$ cat config.mk
export PLATFORM = ihp-sg13g2
export DESIGN_NAME = phy_lane_scheduler
export DESIGN_NICKNAME = d
export VERILOG_FILES = /design/src/rtl/phy_lane_scheduler.sv
export SDC_FILE = /design/constraint.sdc
export NUM_CORES = 1
export LEC_CHECK = 0
export ABC_AREA = 1
export BUFFER_PORTS_ARGS = -buffer_cell sg13g2_buf_2
export CORE_AREA = 24 24 202 205
export DETAILED_ROUTE_END_ITERATION = 12
export DIE_AREA = 0 0 226 229
export MAX_ROUTING_LAYER = Metal4
export PLACE_DENSITY_LB_ADDON = 0.05
export REMOVE_ABC_BUFFERS = 1
export SETUP_SLACK_MARGIN = 0.1
export SYNTH_ARGS = -nofsm -noshare
export SYNTH_HDL_FRONTEND = slang
export SYNTH_SLANG_ARGS = --single-unit
$ cat constraint.sdc
create_clock -name clk4f -period 1.73 [get_ports clk4f]
set_clock_uncertainty 0.15 [all_clocks]
set_input_delay 0.173 -clock clk4f [delete_from_list [all_inputs] [get_ports clk4f]]
set_output_delay 0.173 -clock clk4f [all_outputs]
set_load 0.02 [all_outputs]
$ cat src/rtl/phy_lane_scheduler.sv
// phy_lane_scheduler: transmit-side lane scheduler for the four-lane PHY.
// Buffers four 9-bit lane words (bit 8 = valid) in per-lane FIFOs, emits a
// COM preamble after reset, then round-robins the lanes onto one byte stream
// toward the serializer, filling empty slots with IDLE control symbols.
//
// Ports:
//   clk4f                 single clock, rising edge
//   reset                 asynchronous active-low reset
//   paralelo0..paralelo3  lane words {valid, byte}
//   tx_ready              serializer consumes a symbol at this edge
//   data_out              symbol to serializer
//   k_out                 1 = control symbol (COM/IDLE)
//   out_valid             1 = data_out carries a lane data byte
//   lane_out              source lane of the current data byte
//   full                  per-lane FIFO full
//   ovf                   sticky per-lane overflow
//   sync_done             COM preamble complete
module phy_lane_scheduler #(
    parameter int unsigned DEPTH     = 4,
    parameter int unsigned COM_COUNT = 4,
    parameter logic [7:0]  COM       = 8'hBC,
    parameter logic [7:0]  IDLE      = 8'h7C
) (
    input  logic       clk4f,
    input  logic       reset,
    input  logic [8:0] paralelo0,
    input  logic [8:0] paralelo1,
    input  logic [8:0] paralelo2,
    input  logic [8:0] paralelo3,
    input  logic       tx_ready,
    output logic [7:0] data_out,
    output logic       k_out,
    output logic       out_valid,
    output logic [1:0] lane_out,
    output logic [3:0] full,
    output logic [3:0] ovf,
    output logic       sync_done
);

    localparam int unsigned LANES = 4;
    localparam int unsigned AW    = $clog2(DEPTH);
    localparam int unsigned CW    = AW + 1;
    localparam int unsigned NW    = $clog2(COM_COUNT + 1);

    localparam logic [0:0] ST_SYNC = 1'b0;
    localparam logic [0:0] ST_RUN  = 1'b1;

    logic [8:0]    lane_in   [LANES];
    logic [7:0]    mem       [LANES][DEPTH];
    logic [AW-1:0] wr_ptr    [LANES];
    logic [AW-1:0] rd_ptr    [LANES];
    logic [CW-1:0] count     [LANES];
    logic [CW-1:0] count_nxt [LANES];

    logic [3:0]    push;
    logic [3:0]    pop;
    logic [3:0]    drop;

    logic [0:0]    state;
    logic [0:0]    state_nxt;
    logic [NW-1:0] com_cnt;
    logic [NW-1:0] com_cnt_nxt;
    logic [1:0]    rr_ptr;
    logic [1:0]    rr_nxt;

    logic          sel_found;
    logic [1:0]    sel_lane;
    logic [1:0]    idx;

    logic [7:0]    data_nxt;
    logic          k_nxt;
    logic          valid_nxt;
    logic [1:0]    lane_nxt;
    logic          sync_nxt;

    assign lane_in[0] = paralelo0;
    assign lane_in[1] = paralelo1;
    assign lane_in[2] = paralelo2;
    assign lane_in[3] = paralelo3;

    // Enqueue qualification; a valid word against a full lane is dropped even
    // if that lane pops this cycle.
    always_comb begin
        push = '0;
        drop = '0;
        for (int i = 0; i < LANES; i++) begin
            push[i] = lane_in[i][8] & ~full[i];
            drop[i] = lane_in[i][8] &  full[i];
        end
    end

    // Circular search for the first non-empty lane from rr_ptr, using
    // registered counts so a fresh write waits one edge before it can pop.
    always_comb begin
        sel_found = 1'b0;
        sel_lane  = '0;
        idx       = '0;
        for (int k = 0; k < LANES; k++) begin
            idx = rr_ptr + 2'(k);
            if (!sel_found && (count[idx] != '0)) begin
                sel_found = 1'b1;
                sel_lane  = idx;
            end
        end
    end

    // Next-state and output decode.
    always_comb begin
        state_nxt   = state;
        com_cnt_nxt = com_cnt;
        rr_nxt      = rr_ptr;
        data_nxt    = data_out;
        k_nxt       = k_out;
        valid_nxt   = out_valid;
        lane_nxt    = lane_out;
        sync_nxt    = sync_done;
        pop         = '0;

        case (state)
            ST_SYNC: begin
                if (tx_ready) begin
                    data_nxt    = COM;
                    k_nxt       = 1'b1;
                    valid_nxt   = 1'b0;
                    lane_nxt    = '0;
                    com_cnt_nxt = com_cnt + NW'(1);
                    if (com_cnt == NW'(COM_COUNT - 1)) begin
                        state_nxt = ST_RUN;
                        sync_nxt  = 1'b1;
                    end
                end
            end
            ST_RUN: begin
                if (tx_ready) begin
                    if (sel_found) begin
                        pop[sel_lane] = 1'b1;
                        data_nxt      = mem[sel_lane][rd_ptr[sel_lane]];
                        k_nxt         = 1'b0;
                        valid_nxt     = 1'b1;
                        lane_nxt      = sel_lane;
                        rr_nxt        = sel_lane + 2'd1;
                    end else begin
                        // lane_out deliberately keeps the last data lane
                        data_nxt  = IDLE;
                        k_nxt     = 1'b1;
                        valid_nxt = 1'b0;
                    end
                end
            end
            default: begin
                state_nxt = ST_SYNC;
            end
        endcase
    end

    // Per-lane occupancy update.
    always_comb begin
        for (int i = 0; i < LANES; i++) begin
            case ({push[i], pop[i]})
                2'b10:   count_nxt[i] = count[i] + CW'(1);
                2'b01:   count_nxt[i] = count[i] - CW'(1);
                default: count_nxt[i] = count[i];
            endcase
        end
    end

    // FSM state, arbitration pointer and registered outputs.
    always_ff @(posedge clk4f or negedge reset) begin
        if (!reset) begin
            state     <= ST_SYNC;
            com_cnt   <= '0;
            rr_ptr    <= '0;
            data_out  <= IDLE;
            k_out     <= 1'b1;
            out_valid <= 1'b0;
            lane_out  <= '0;
            sync_done <= 1'b0;
        end else begin
            state     <= state_nxt;
            com_cnt   <= com_cnt_nxt;
            rr_ptr    <= rr_nxt;
            data_out  <= data_nxt;
            k_out     <= k_nxt;
            out_valid <= valid_nxt;
            lane_out  <= lane_nxt;
            sync_done <= sync_nxt;
        end
    end

    // FIFO pointers, counts and flags.
    always_ff @(posedge clk4f or negedge reset) begin
        if (!reset) begin
            for (int i = 0; i < LANES; i++) begin
                wr_ptr[i] <= '0;
                rd_ptr[i] <= '0;
                count[i]  <= '0;
            end
            full <= '0;
            ovf  <= '0;
        end else begin
            for (int i = 0; i < LANES; i++) begin
                if (push[i]) begin
                    wr_ptr[i] <= wr_ptr[i] + AW'(1);
                end
                if (pop[i]) begin
                    rd_ptr[i] <= rd_ptr[i] + AW'(1);
                end
                count[i] <= count_nxt[i];
                full[i]  <= (count_nxt[i] == CW'(DEPTH));
                ovf[i]   <= ovf[i] | drop[i];
            end
        end
    end

    // FIFO storage; contents need no reset since pointers define validity.
    always_ff @(posedge clk4f) begin
        for (int i = 0; i < LANES; i++) begin
            if (push[i]) begin
                mem[i][wr_ptr[i]] <= lane_in[i][7:0];
            end
        end
    end

endmodule
==> results of run 1 <==
-- metrics by stage --
stage | hold slack (ns) | setup WS (ns) | total power, mW | instance area [sq um]
3_5_place_dp | 0.123 | -0.335 | 16.5 | 18100
6_report | 0.127 | -0.277 | 21.7 | 20900
4_1_cts | 0.131 | -0.208 | 21.2 | 20600
3_3_place_gp | 0.124 | -0.319 | 16.4 | 18100
5_1_grt | 0.139 | -0.432 | 23.0 | 20900
2_1_floorplan | 0.0968 | -0.418 | 13.1 | 16000
-- area by class of cell --
class                   instances  area, sq um  area share
flip-flops and latches        183         8970       0.430
repair buffers                308         3140       0.151
clock buffers                  49         1500      0.0720
multi-input cells             640         5820       0.279
tie cells                     128          929      0.0445
clock inverters                 9         49.0     0.00235
inverters                      82          468      0.0224
-- layer usage --
layer   up-vias  part of all wire  global-route usage  wire length (microns)
Metal1     4074                 -                   -                      -
Metal2     3424              0.57               0.231                  19000
Metal3      151              0.40               0.124                  13300
Metal4        0             0.033             0.00180                   1080
Metal5        -                 0                   -                      0
-- worst paths after layout --
check / to / slack [ns] / startpoint
max: full[1]$_DFF_PN0_ / -0.28 / rr_ptr[0]$_DFFE_PN0P_
min: com_cnt[1]$_DFFE_PN0P_ / 0.13 / com_cnt[1]$_DFFE_PN0P_
max reg2reg: full[1]$_DFF_PN0_ / -0.28 / rr_ptr[0]$_DFFE_PN0P_
min reg2reg: com_cnt[1]$_DFFE_PN0P_ / 0.13 / com_cnt[1]$_DFFE_PN0P_
max in group asynchronous: com_cnt[1]$_DFFE_PN0P_ / 0.70 / reset
min in group asynchronous: rr_ptr[1]$_DFFE_PN0P_ / 0.26 / reset
-- registers in the layout (all words and copies together) (netlist names), 3 cells and up --
name      cells
ovf           4
data_out      8
full          4
com_cnt       3
count        12
rd_ptr        8
wr_ptr        8
mem         128
-- repair_timing --
action | in CTS | in global routing
resized for setup | 33 | 44
pin swaps | 18 | 42
hold buffers | 38 | 0
endpoints found under the setup margin | 37 | 37
setup buffers | 25 | 17
hold endpoints to repair | 143 | 0
gates cloned | 0 | 0
-- report_power, final --
part           internal (mW)  total, mW  switching [mW]
clock                   2.76       4.11            1.35
sequential              8.41       9.23           0.814
combinational           3.92       8.41            4.49
-- layout by cell type, fill, tap and decap left out, drive strengths merged --
| cell | netlist | layout |
|---|---|---|
| buf | 52 | 319 |
| nand2 | 226 | 226 |
| dfrbpq | 183 | 183 |
| o21ai | 138 | 138 |
| tiehi | 1 | 128 |
| nand3 | 95 | 95 |
| inv | 82 | 91 |
| a22oi | 48 | 48 |
| nor2 | 39 | 39 |
| dlygate4sd3 | 0 | 38 |
| nor2b | 36 | 36 |
| xnor2 | 19 | 19 |
| a21oi | 12 | 12 |
| a21o | 7 | 7 |
| xor2 | 6 | 6 |
| nand4 | 5 | 5 |
| nand2b | 4 | 4 |
| nor3 | 3 | 3 |
| nand3b | 1 | 1 |
| or2 | 1 | 1 |
-- kinds of logic (layout without fill, tap and decap cells) --
logic type / after synthesis / count (layout) / synth area share
other: 1 / 128 / 0.000465
flip-flops: 183 / 183 / 0.574
buffers and inverters: 134 / 448 / 0.0617
AO/OA/AOI/OAI: 205 / 205 / 0.127
AND/OR/NAND/NOR: 410 / 410 / 0.214
XOR/XNOR: 25 / 25 / 0.0232
==> results.md, run 1 <==
- Status: finished, violations left
- Violated checks: fanout limit, setup timing
- First-pass GRT wire length: 51.3 mm
- Antenna violations before repair: 0
- Placement row count: 47
- Via density per instance: 5.47
- Number of max-capacitance violations reported: 0
- Maximum vdd ir drop: 54.3 mV
- Synthesized area divided by synthesized cell count: 16.3 sq um
- FF-to-FF path depth: 17
- Vias in the first global route: 7892
- Total global routing track utilization: 0.120
- Worst path max stage delay: 0.20 ns
- Antenna Cells: 0
- Critical path, cell by cell: xor2_1, inv_1, nand3_1, buf_1, nand3_1, nor2b_1, nor2b_2, buf_1, nand3_1, buf_4, nor2_2, nand2_2, inv_2, nand2b_2, o21ai_1, xor2_1, nor2b_1
- List of most frequent post-synthesis cells: nand2_1 (213), dfrbpq_1 (183), o21ai_1 (138)
- Setup WS post-layout: -0.277 ns
- Count of input and output buffers: 59
- Total vias in the final route: 7649
- Starting density of the core: 0.495
- Clk buf depth: 3
- Fillcell total: 1629
- Fin. Hold Viols: 0
- Critical path's slowest cell: dfrbpq_2
- Die area: 51800 sq um
- Number of remaining DRC errors: 0
- Area grow syn2layout: 33.7%
- Synth top area share: 0.574
- Worst EP required: 1.83 ns
- Number of levels in the clock H-tree: 5
- Core area: 31600 sq um
- Cell with the most instances on the worst path: nand3_1
- Pins over their fanout limit: 1
- Number of placed I/O pins: 60
- Clock edge transition at the registers on the reported setup and hold paths: 0.03 ns
- Die span in y: 229 microns
- Type of the most critical hold path: reg2reg
- Startpoint kind of the worst setup timing path: register
- Number of max-slew violations in the final report: 0
- Global placement routability congestion: 0.628
- Worst-case headroom to the max-slew limit: 0.879
- Leakage: 800 nW
- Final nets: 1431
- Ys Warns: 1
- Measured slew at the worst slew-check pin: 0.303 ns
- Finished Core Util: 0.662
- Number of nets with antenna violations after detailed routing: 0
- Power density relative to cell area: 1040 nW/um^2
- Share of cells above drive strength 1: 0.167
- Final setup violation count: 31
- Worst-path maximum fanout: 6
- Iteration count of the initial detailed-routing pass: 6
- Number of buffers and inverters on the critical path: 5
- Root buffer cell: buf_8
- Number of placed instances, taps included: 1261
- Category of the most critical setup path: reg2reg
- RSZ-0062 raised after global routing: true
- Tapcells inserted: 0
- Final worst-path cycle share: 1.16
- Setup_tns: -5.11 ns
- Final cell count without fillers: 1399
- Crit path time final: 2.01 ns
- Cell family with the largest share of critical-path delay: simple AND/OR/NAND/NOR gates
- Horiz. Die Dim: 226 microns
- 1st-iter DRT viols: 351
- Cell area after technology mapping: 15600 sq um
- Logic depth of the worst path, buffers included: 17
- Leading cell type by number of instances after synthesis: nand2_1
- Hold path cells: 1
- Most area-consuming cells after synthesis: dfrbpq_1 (57%), nand2_1 (9.9%), o21ai_1 (8.0%)
- Data arrival time of the worst path: 2.11 ns
- Maximum operating frequency: 498 MHz
- Post-DP HPWL: 25.4 mm
- Main flop type after synthesis: dfrbpq_1
- Largest net degree at the start of global routing: 17
- Wire per inst: 23.8 microns
- Number of cells produced by synthesis: 958
- Total of flip-flops plus latches after synthesis: 183
- Synth area leader: dfrbpq_1
- Synth unique cells: 29
- Sequential area share after synthesis: 0.574
- Clock latency reported for the late side of the worst-skew pair: 0.38 ns
- Routed Wire Length: 33.3 mm
- Num CTS Buffers: 49
- CP Capture Type: register
- Clock tree from TritonCTS: built
- Clk sinks: 183
- Global route total overflow: 0
(Power assumes the default switching activity.)
==> run 2, diff against run 1 <==
Settings changed: CTS_BUF_LIST from default to sg13g2_buf_8.
==> results.md, run 2 (synthesis gave the netlist of run 1 again) <==
- Count of input and output buffers: 59
- Number of max-slew violations in the final report: 0
- Area grow syn2layout: 31.0%
- Largest net degree at the start of global routing: 17
- Horiz. Die Dim: 226 microns
- Wire per inst: 23.6 microns
- Maximum operating frequency: 500 MHz
- Num CTS Buffers: 49
- Status: finished, violations left
- Crit path time final: 2.00 ns
- Number of nets with antenna violations after detailed routing: 0
- Number of remaining DRC errors: 0
- Die span in y: 229 microns
- Final setup violation count: 29
- Violated checks: fanout limit, setup timing
- Number of flip-flops under the largest register name: 128
- Antenna violations before repair: 0
- Routed Wire Length: 32.9 mm
- Die area: 51800 sq um
- Clk buf depth: 3
- Cell Int Power: 14.4 mW
- Type of the most critical hold path: reg2reg
- Pwr Total: 21.0 mW
- First-pass GRT wire length: 51.0 mm
- Data arrival time of the worst path: 2.03 ns
- Switching Power: 6.52 mW
- Number of levels in the clock H-tree: 5
- Leading cell types in the layout, fill and taps excluded: nand2_1 (193), dfrbpq_1 (180), buf_1 (154), o21ai_1 (138), tiehi (128)
- Vias in the first global route: 7875
- Leading cell type in the layout, fill and taps excluded: nand2_1
- Clock tree from TritonCTS: built
- Global route total overflow: 0
- Placement row count: 47
- Total global routing track utilization: 0.119
- Core area: 31600 sq um
- Portion of total power attributed to combinational logic: 0.402
- Iteration count of the initial detailed-routing pass: 4
- Worst-case headroom to the max-slew limit: 0.872
- Pins over their fanout limit: 1
- Fin. Hold Viols: 0
- Number of placed I/O pins: 60
- Maximum vdd ir drop: 37.0 mV
- Power density relative to cell area: 1020 nW/um^2
- Worst-path maximum fanout: 4
- Post-DP HPWL: 25.4 mm
- Via density per instance: 5.45
- Antenna Cells: 0
- Total vias in the final route: 7611
- Startpoint kind of the worst setup timing path: register
- Clock latency reported for the late side of the worst-skew pair: 0.31 ns
- Clk sinks: 183
- Share of cells above drive strength 1: 0.164
- Global placement routability congestion: 0.628
- Clk pwr share: 0.158
- Fillcell total: 1677
- Switching power as a share of total power: 0.311
- RSZ-0062 raised after global routing: true
- Tapcells inserted: 0
- Measured slew at the worst slew-check pin: 0.322 ns
- 1st-iter DRT viols: 364
- Setup_tns: -4.61 ns
- Number of max-capacitance violations reported: 0
- Final nets: 1428
- Worst EP required: 1.76 ns
- Flop pwr share: 0.440
- Leakage: 811 nW
- Starting density of the core: 0.495
- Clock edge transition at the registers on the reported setup and hold paths: 0.03 ns
- CP Capture Type: register
- Setup WS post-layout: -0.270 ns
- Final worst-path cycle share: 1.16
- Root buffer cell: buf_8
- Category of the most critical setup path: reg2reg
run 2: power by group through the flow:
stage | registers [mW] | logic, mW | clock network [mW]
global placement | 9.25 | 7.16 | 0
detailed placement | 9.26 | 7.29 | 0
finish | 9.22 | 8.42 | 3.30
global route | 9.38 | 9.30 | 3.53
floorplan | 8.99 | 4.12 | 0
CTS | 9.24 | 7.64 | 3.34
run 2: final cells by class:
cell class	instances	area [sq um]	share of cell area
inverter	82	459	0.0224
multi-input combinational	640	5810	0.284
tie	128	929	0.0454
timing repair buffer	305	3090	0.151
sequential	183	8970	0.438
clock inverter	9	49.0	0.00239
clock buffer	49	1160	0.0565
run 2: per-layer routing:
metal	up-vias	GRT usage	wire length (microns)
Metal1	4065	-	-
Metal2	3400	0.228	18800
Metal3	146	0.124	13100
Metal4	0	0.00249	968
Metal5	-	-	0
run 2: critical path, stage by stage, from the launching register on:
cell      delay [ns]
dfrbpq_2        0.20
xor2_1          0.15
nand3_1         0.18
nand2_2         0.11
buf_1           0.09
buf_1           0.07
nor3_1          0.06
nor2_1          0.14
nand3_1         0.15
buf_2           0.12
xnor2_1         0.10
xor2_1          0.11
nand2_1         0.07
nand3_1         0.09
nor2b_1         0.07
run 2: final timing paths:
kind	startpoint	to	slack, ns	cells past startpoint
min in group asynchronous	reset	rr_ptr[1]$_DFFE_PN0P_	0.33	2
worst min register to register	com_cnt[1]$_DFFE_PN0P_	com_cnt[1]$_DFFE_PN0P_	0.13	1
worst max register to register	rr_ptr[0]$_DFFE_PN0P_	full[0]$_DFF_PN0_	-0.27	14
worst max-delay path	rr_ptr[0]$_DFFE_PN0P_	full[0]$_DFF_PN0_	-0.27	14
worst min-delay path	com_cnt[1]$_DFFE_PN0P_	com_cnt[1]$_DFFE_PN0P_	0.13	1
max in group asynchronous	reset	com_cnt[1]$_DFFE_PN0P_	0.63	4
run 2: repair_timing:
action                                  in CTS  in global routing
gates resized for setup                     21                 50
hold endpoints to repair                   138                  0
setup buffers                               19                 20
hold buffers                                38                  0
endpoints found under the setup margin      37                 39
pin swaps                                   18                 33
run 2: metrics by stage:
step / util / hold WS (ns) / setup slack, ns / cell area [sq um] / instances
finish: 0.649 / 0.127 / -0.270 / 20500 / 1396
global route: 0.649 / 0.139 / -0.452 / 20500 / 1396
CTS: 0.637 / 0.131 / -0.221 / 20100 / 1376
detailed placement: 0.572 / 0.123 / -0.335 / 18100 / 1261
global placement: 0.572 / 0.124 / -0.319 / 18100 / 1261
floorplan: - / 0.0968 / -0.418 / 16000 / 1033
==> run 3, diff against run 2 <==
Settings changed: BUFFER_PORTS_ARGS -buffer_cell sg13g2_buf_2 to default, DONT_BUFFER_PORTS from default to 1.
==> results.md, run 3 (synthesis gave the netlist of run 1 again) <==
- Layer carrying the most global-route usage: Metal2
- Reg2Reg Capture Point: data_out[2]$_DFFE_PN1P_
- Global route total overflow: 0
- Vias in the first global route: 7745
- Cell with the most instances on the worst path: nand3_1
- Via density per instance: 5.56
- First-pass GRT wire length: 50.3 mm
- Number of nets with antenna violations after detailed routing: 0
- Area grow syn2layout: 30.3%
- Number of max-slew violations in the final report: 0
- Placement row count: 47
- Clock latency reported for the late side of the worst-skew pair: 0.30 ns
- Share of cells above drive strength 1: 0.136
- End of the critical path: data_out[2]$_DFFE_PN1P_
- Worst EP required: 1.77 ns
- Finished Core Util: 0.645
- Total vias in the final route: 7538
- Metal4 usage: 0
- Worst path max stage delay: 0.22 ns
- Final worst-path cycle share: 1.22
- Count of input and output buffers: 0
- Clk sinks: 183
- Measured slew at the worst slew-check pin: 0.304 ns
- Leading cell types in the layout, fill and taps excluded: nand2_1 (192), dfrbpq_1 (181), buf_1 (167), o21ai_1 (138), tiehi (128)
- Status: finished, violations left
- Antenna Cells: 0
- Cell family with the largest share of critical-path delay: simple AND/OR/NAND/NOR gates
- Tapcells inserted: 0
- Worst-path maximum fanout: 6
- Num CTS Buffers: 49
- Violated checks: fanout limit, setup timing
- Global-route Metal2 utilization: 0.228
- Data arrival time of the worst path: 2.15 ns
- Number of levels in the clock H-tree: 5
- Core area: 31600 sq um
- Wire per inst: 24.1 microns
- Root buffer cell: buf_8
- Routed Wire Length: 32.7 mm
- Iteration count of the initial detailed-routing pass: 4
- Die area: 51800 sq um
- Final setup violation count: 29
- FF-to-FF path depth: 17
- Clk buf depth: 3
- Die span in y: 229 microns
- Number of placed I/O pins: 60
- Pins over their fanout limit: 1
- Metal3 GRT Util: 0.121
- Source of the worst register-to-register timing path: rr_ptr[0]$_DFFE_PN0P_
- Global placement routability congestion: 0.620
- Total global routing track utilization: 0.117
- Number of flip-flops under the largest register name: 128
- CP Capture Type: register
- Crit path time final: 2.11 ns
- Critical path's slowest cell: dfrbpq_2
- Number of max-capacitance violations reported: 0
- Worst-case headroom to the max-slew limit: 0.879
- Number of remaining DRC errors: 0
- Number of buffers and inverters on the critical path: 4
- Clock edge transition at the registers on the reported setup and hold paths: 0.03 ns
- Leading cell type in the layout, fill and taps excluded: nand2_1
- Largest net degree at the start of global routing: 56
- 1st-iter DRT viols: 359
- Horiz. Die Dim: 226 microns
- Register-to-register setup slack: -0.38 ns
- Starting density of the core: 0.495
- Final nets: 1388
- Critical path, cell by cell: xor2_1, nand3_1, buf_1, nand3_1, nor2b_1, nor2b_2, nand3_1, buf_2, nor2_2, nor2_2, nand2_2, buf_8, buf_1, nand3_1, nand3_1, nand3_1, nand2_1
- RSZ-0062 raised after global routing: true
- Category of the most critical setup path: reg2reg
- Type of the most critical hold path: in2reg
- Fin. Hold Viols: 0
- Startpoint kind of the worst setup timing path: register
- Setup WS post-layout: -0.378 ns
- Clock tree from TritonCTS: built
- Logic depth of the worst path, buffers included: 17
- Post-DP HPWL: 24.2 mm
- Launching instance or port of the critical path: rr_ptr[0]$_DFFE_PN0P_
- Maximum operating frequency: 474 MHz
- Antenna violations before repair: 0
run 3: cell types whose count changed in the layout (fill, tap and decap cells not counted), sizes merged:
cell	before	now
buf	316	271
dlygate4sd3	38	43
run 3: worst min path at each step:
stage	from	end	slack [ns]	cells after the start
global placement	tx_ready	k_out$_DFFE_PN1P_	0.10	1
finish	paralelo0[8]	wr_ptr[6]$_DFFE_PN0P_	0.02	4
detailed placement	tx_ready	k_out$_DFFE_PN1P_	0.10	1
CTS	paralelo3[8]	wr_ptr[1]$_DFFE_PN0P_	0.008	4
global route	paralelo0[8]	wr_ptr[6]$_DFFE_PN0P_	0.02	4
floorplan	tx_ready	k_out$_DFFE_PN1P_	0.1	1
run 3: layout make-up:
type | count | area (sq um)
fillers | 1639 | 11200
flip-flops and latches | 183 | 8970
multi-input cells | 640 | 5870
repair buffers | 265 | 2910
clock buffers | 49 | 1160
tie cells | 128 | 929
inverters | 82 | 475
clock inverters | 9 | 49.0
run 3: stage by stage:
stage | std cells | hold slack, ns | setup slack, ns | cell area (sq um) | TNS (ns)
after detailed placement | 1193 | 0.102 | -0.341 | 17500 | -5.69
after CTS | 1323 | 0.00827 | -0.241 | 19800 | -15.55
final | 1356 | 0.0189 | -0.378 | 20400 | -6.83
after floorplan | 1033 | 0.0968 | -0.418 | 16000 | -6.24
after global routing | 1356 | 0.0154 | -0.521 | 20400 | -11.88
after global placement | 1193 | 0.102 | -0.325 | 17500 | -4.96
run 3: what timing repair did:
item / in CTS / in global routing
cloned: 0 / 0
setup buffers: 29 / 23
hold buffers: 43 / 0
setup endpoints to repair: 35 / 53
endpoints found under the hold margin: 196 / 0
pin swaps: 25 / 43
resized for setup: 31 / 63
run 3: metal layers:
metal   vias up  wire length (microns)
Metal5        -                      0
Metal1     3980                      -
Metal2     3441                  18800
Metal4        0                    822
Metal3      117                  13100
run 3: worst min-delay path: stages:
cell	delay (ns)
inv_1	0.03
nor2_2	0.06
buf_1	0.11
xnor2_1	0.06
Power of run 3 is left out: the tool's default activity adds up to more than one toggle a clock period on the data nets, which glitch-free logic cannot reach.
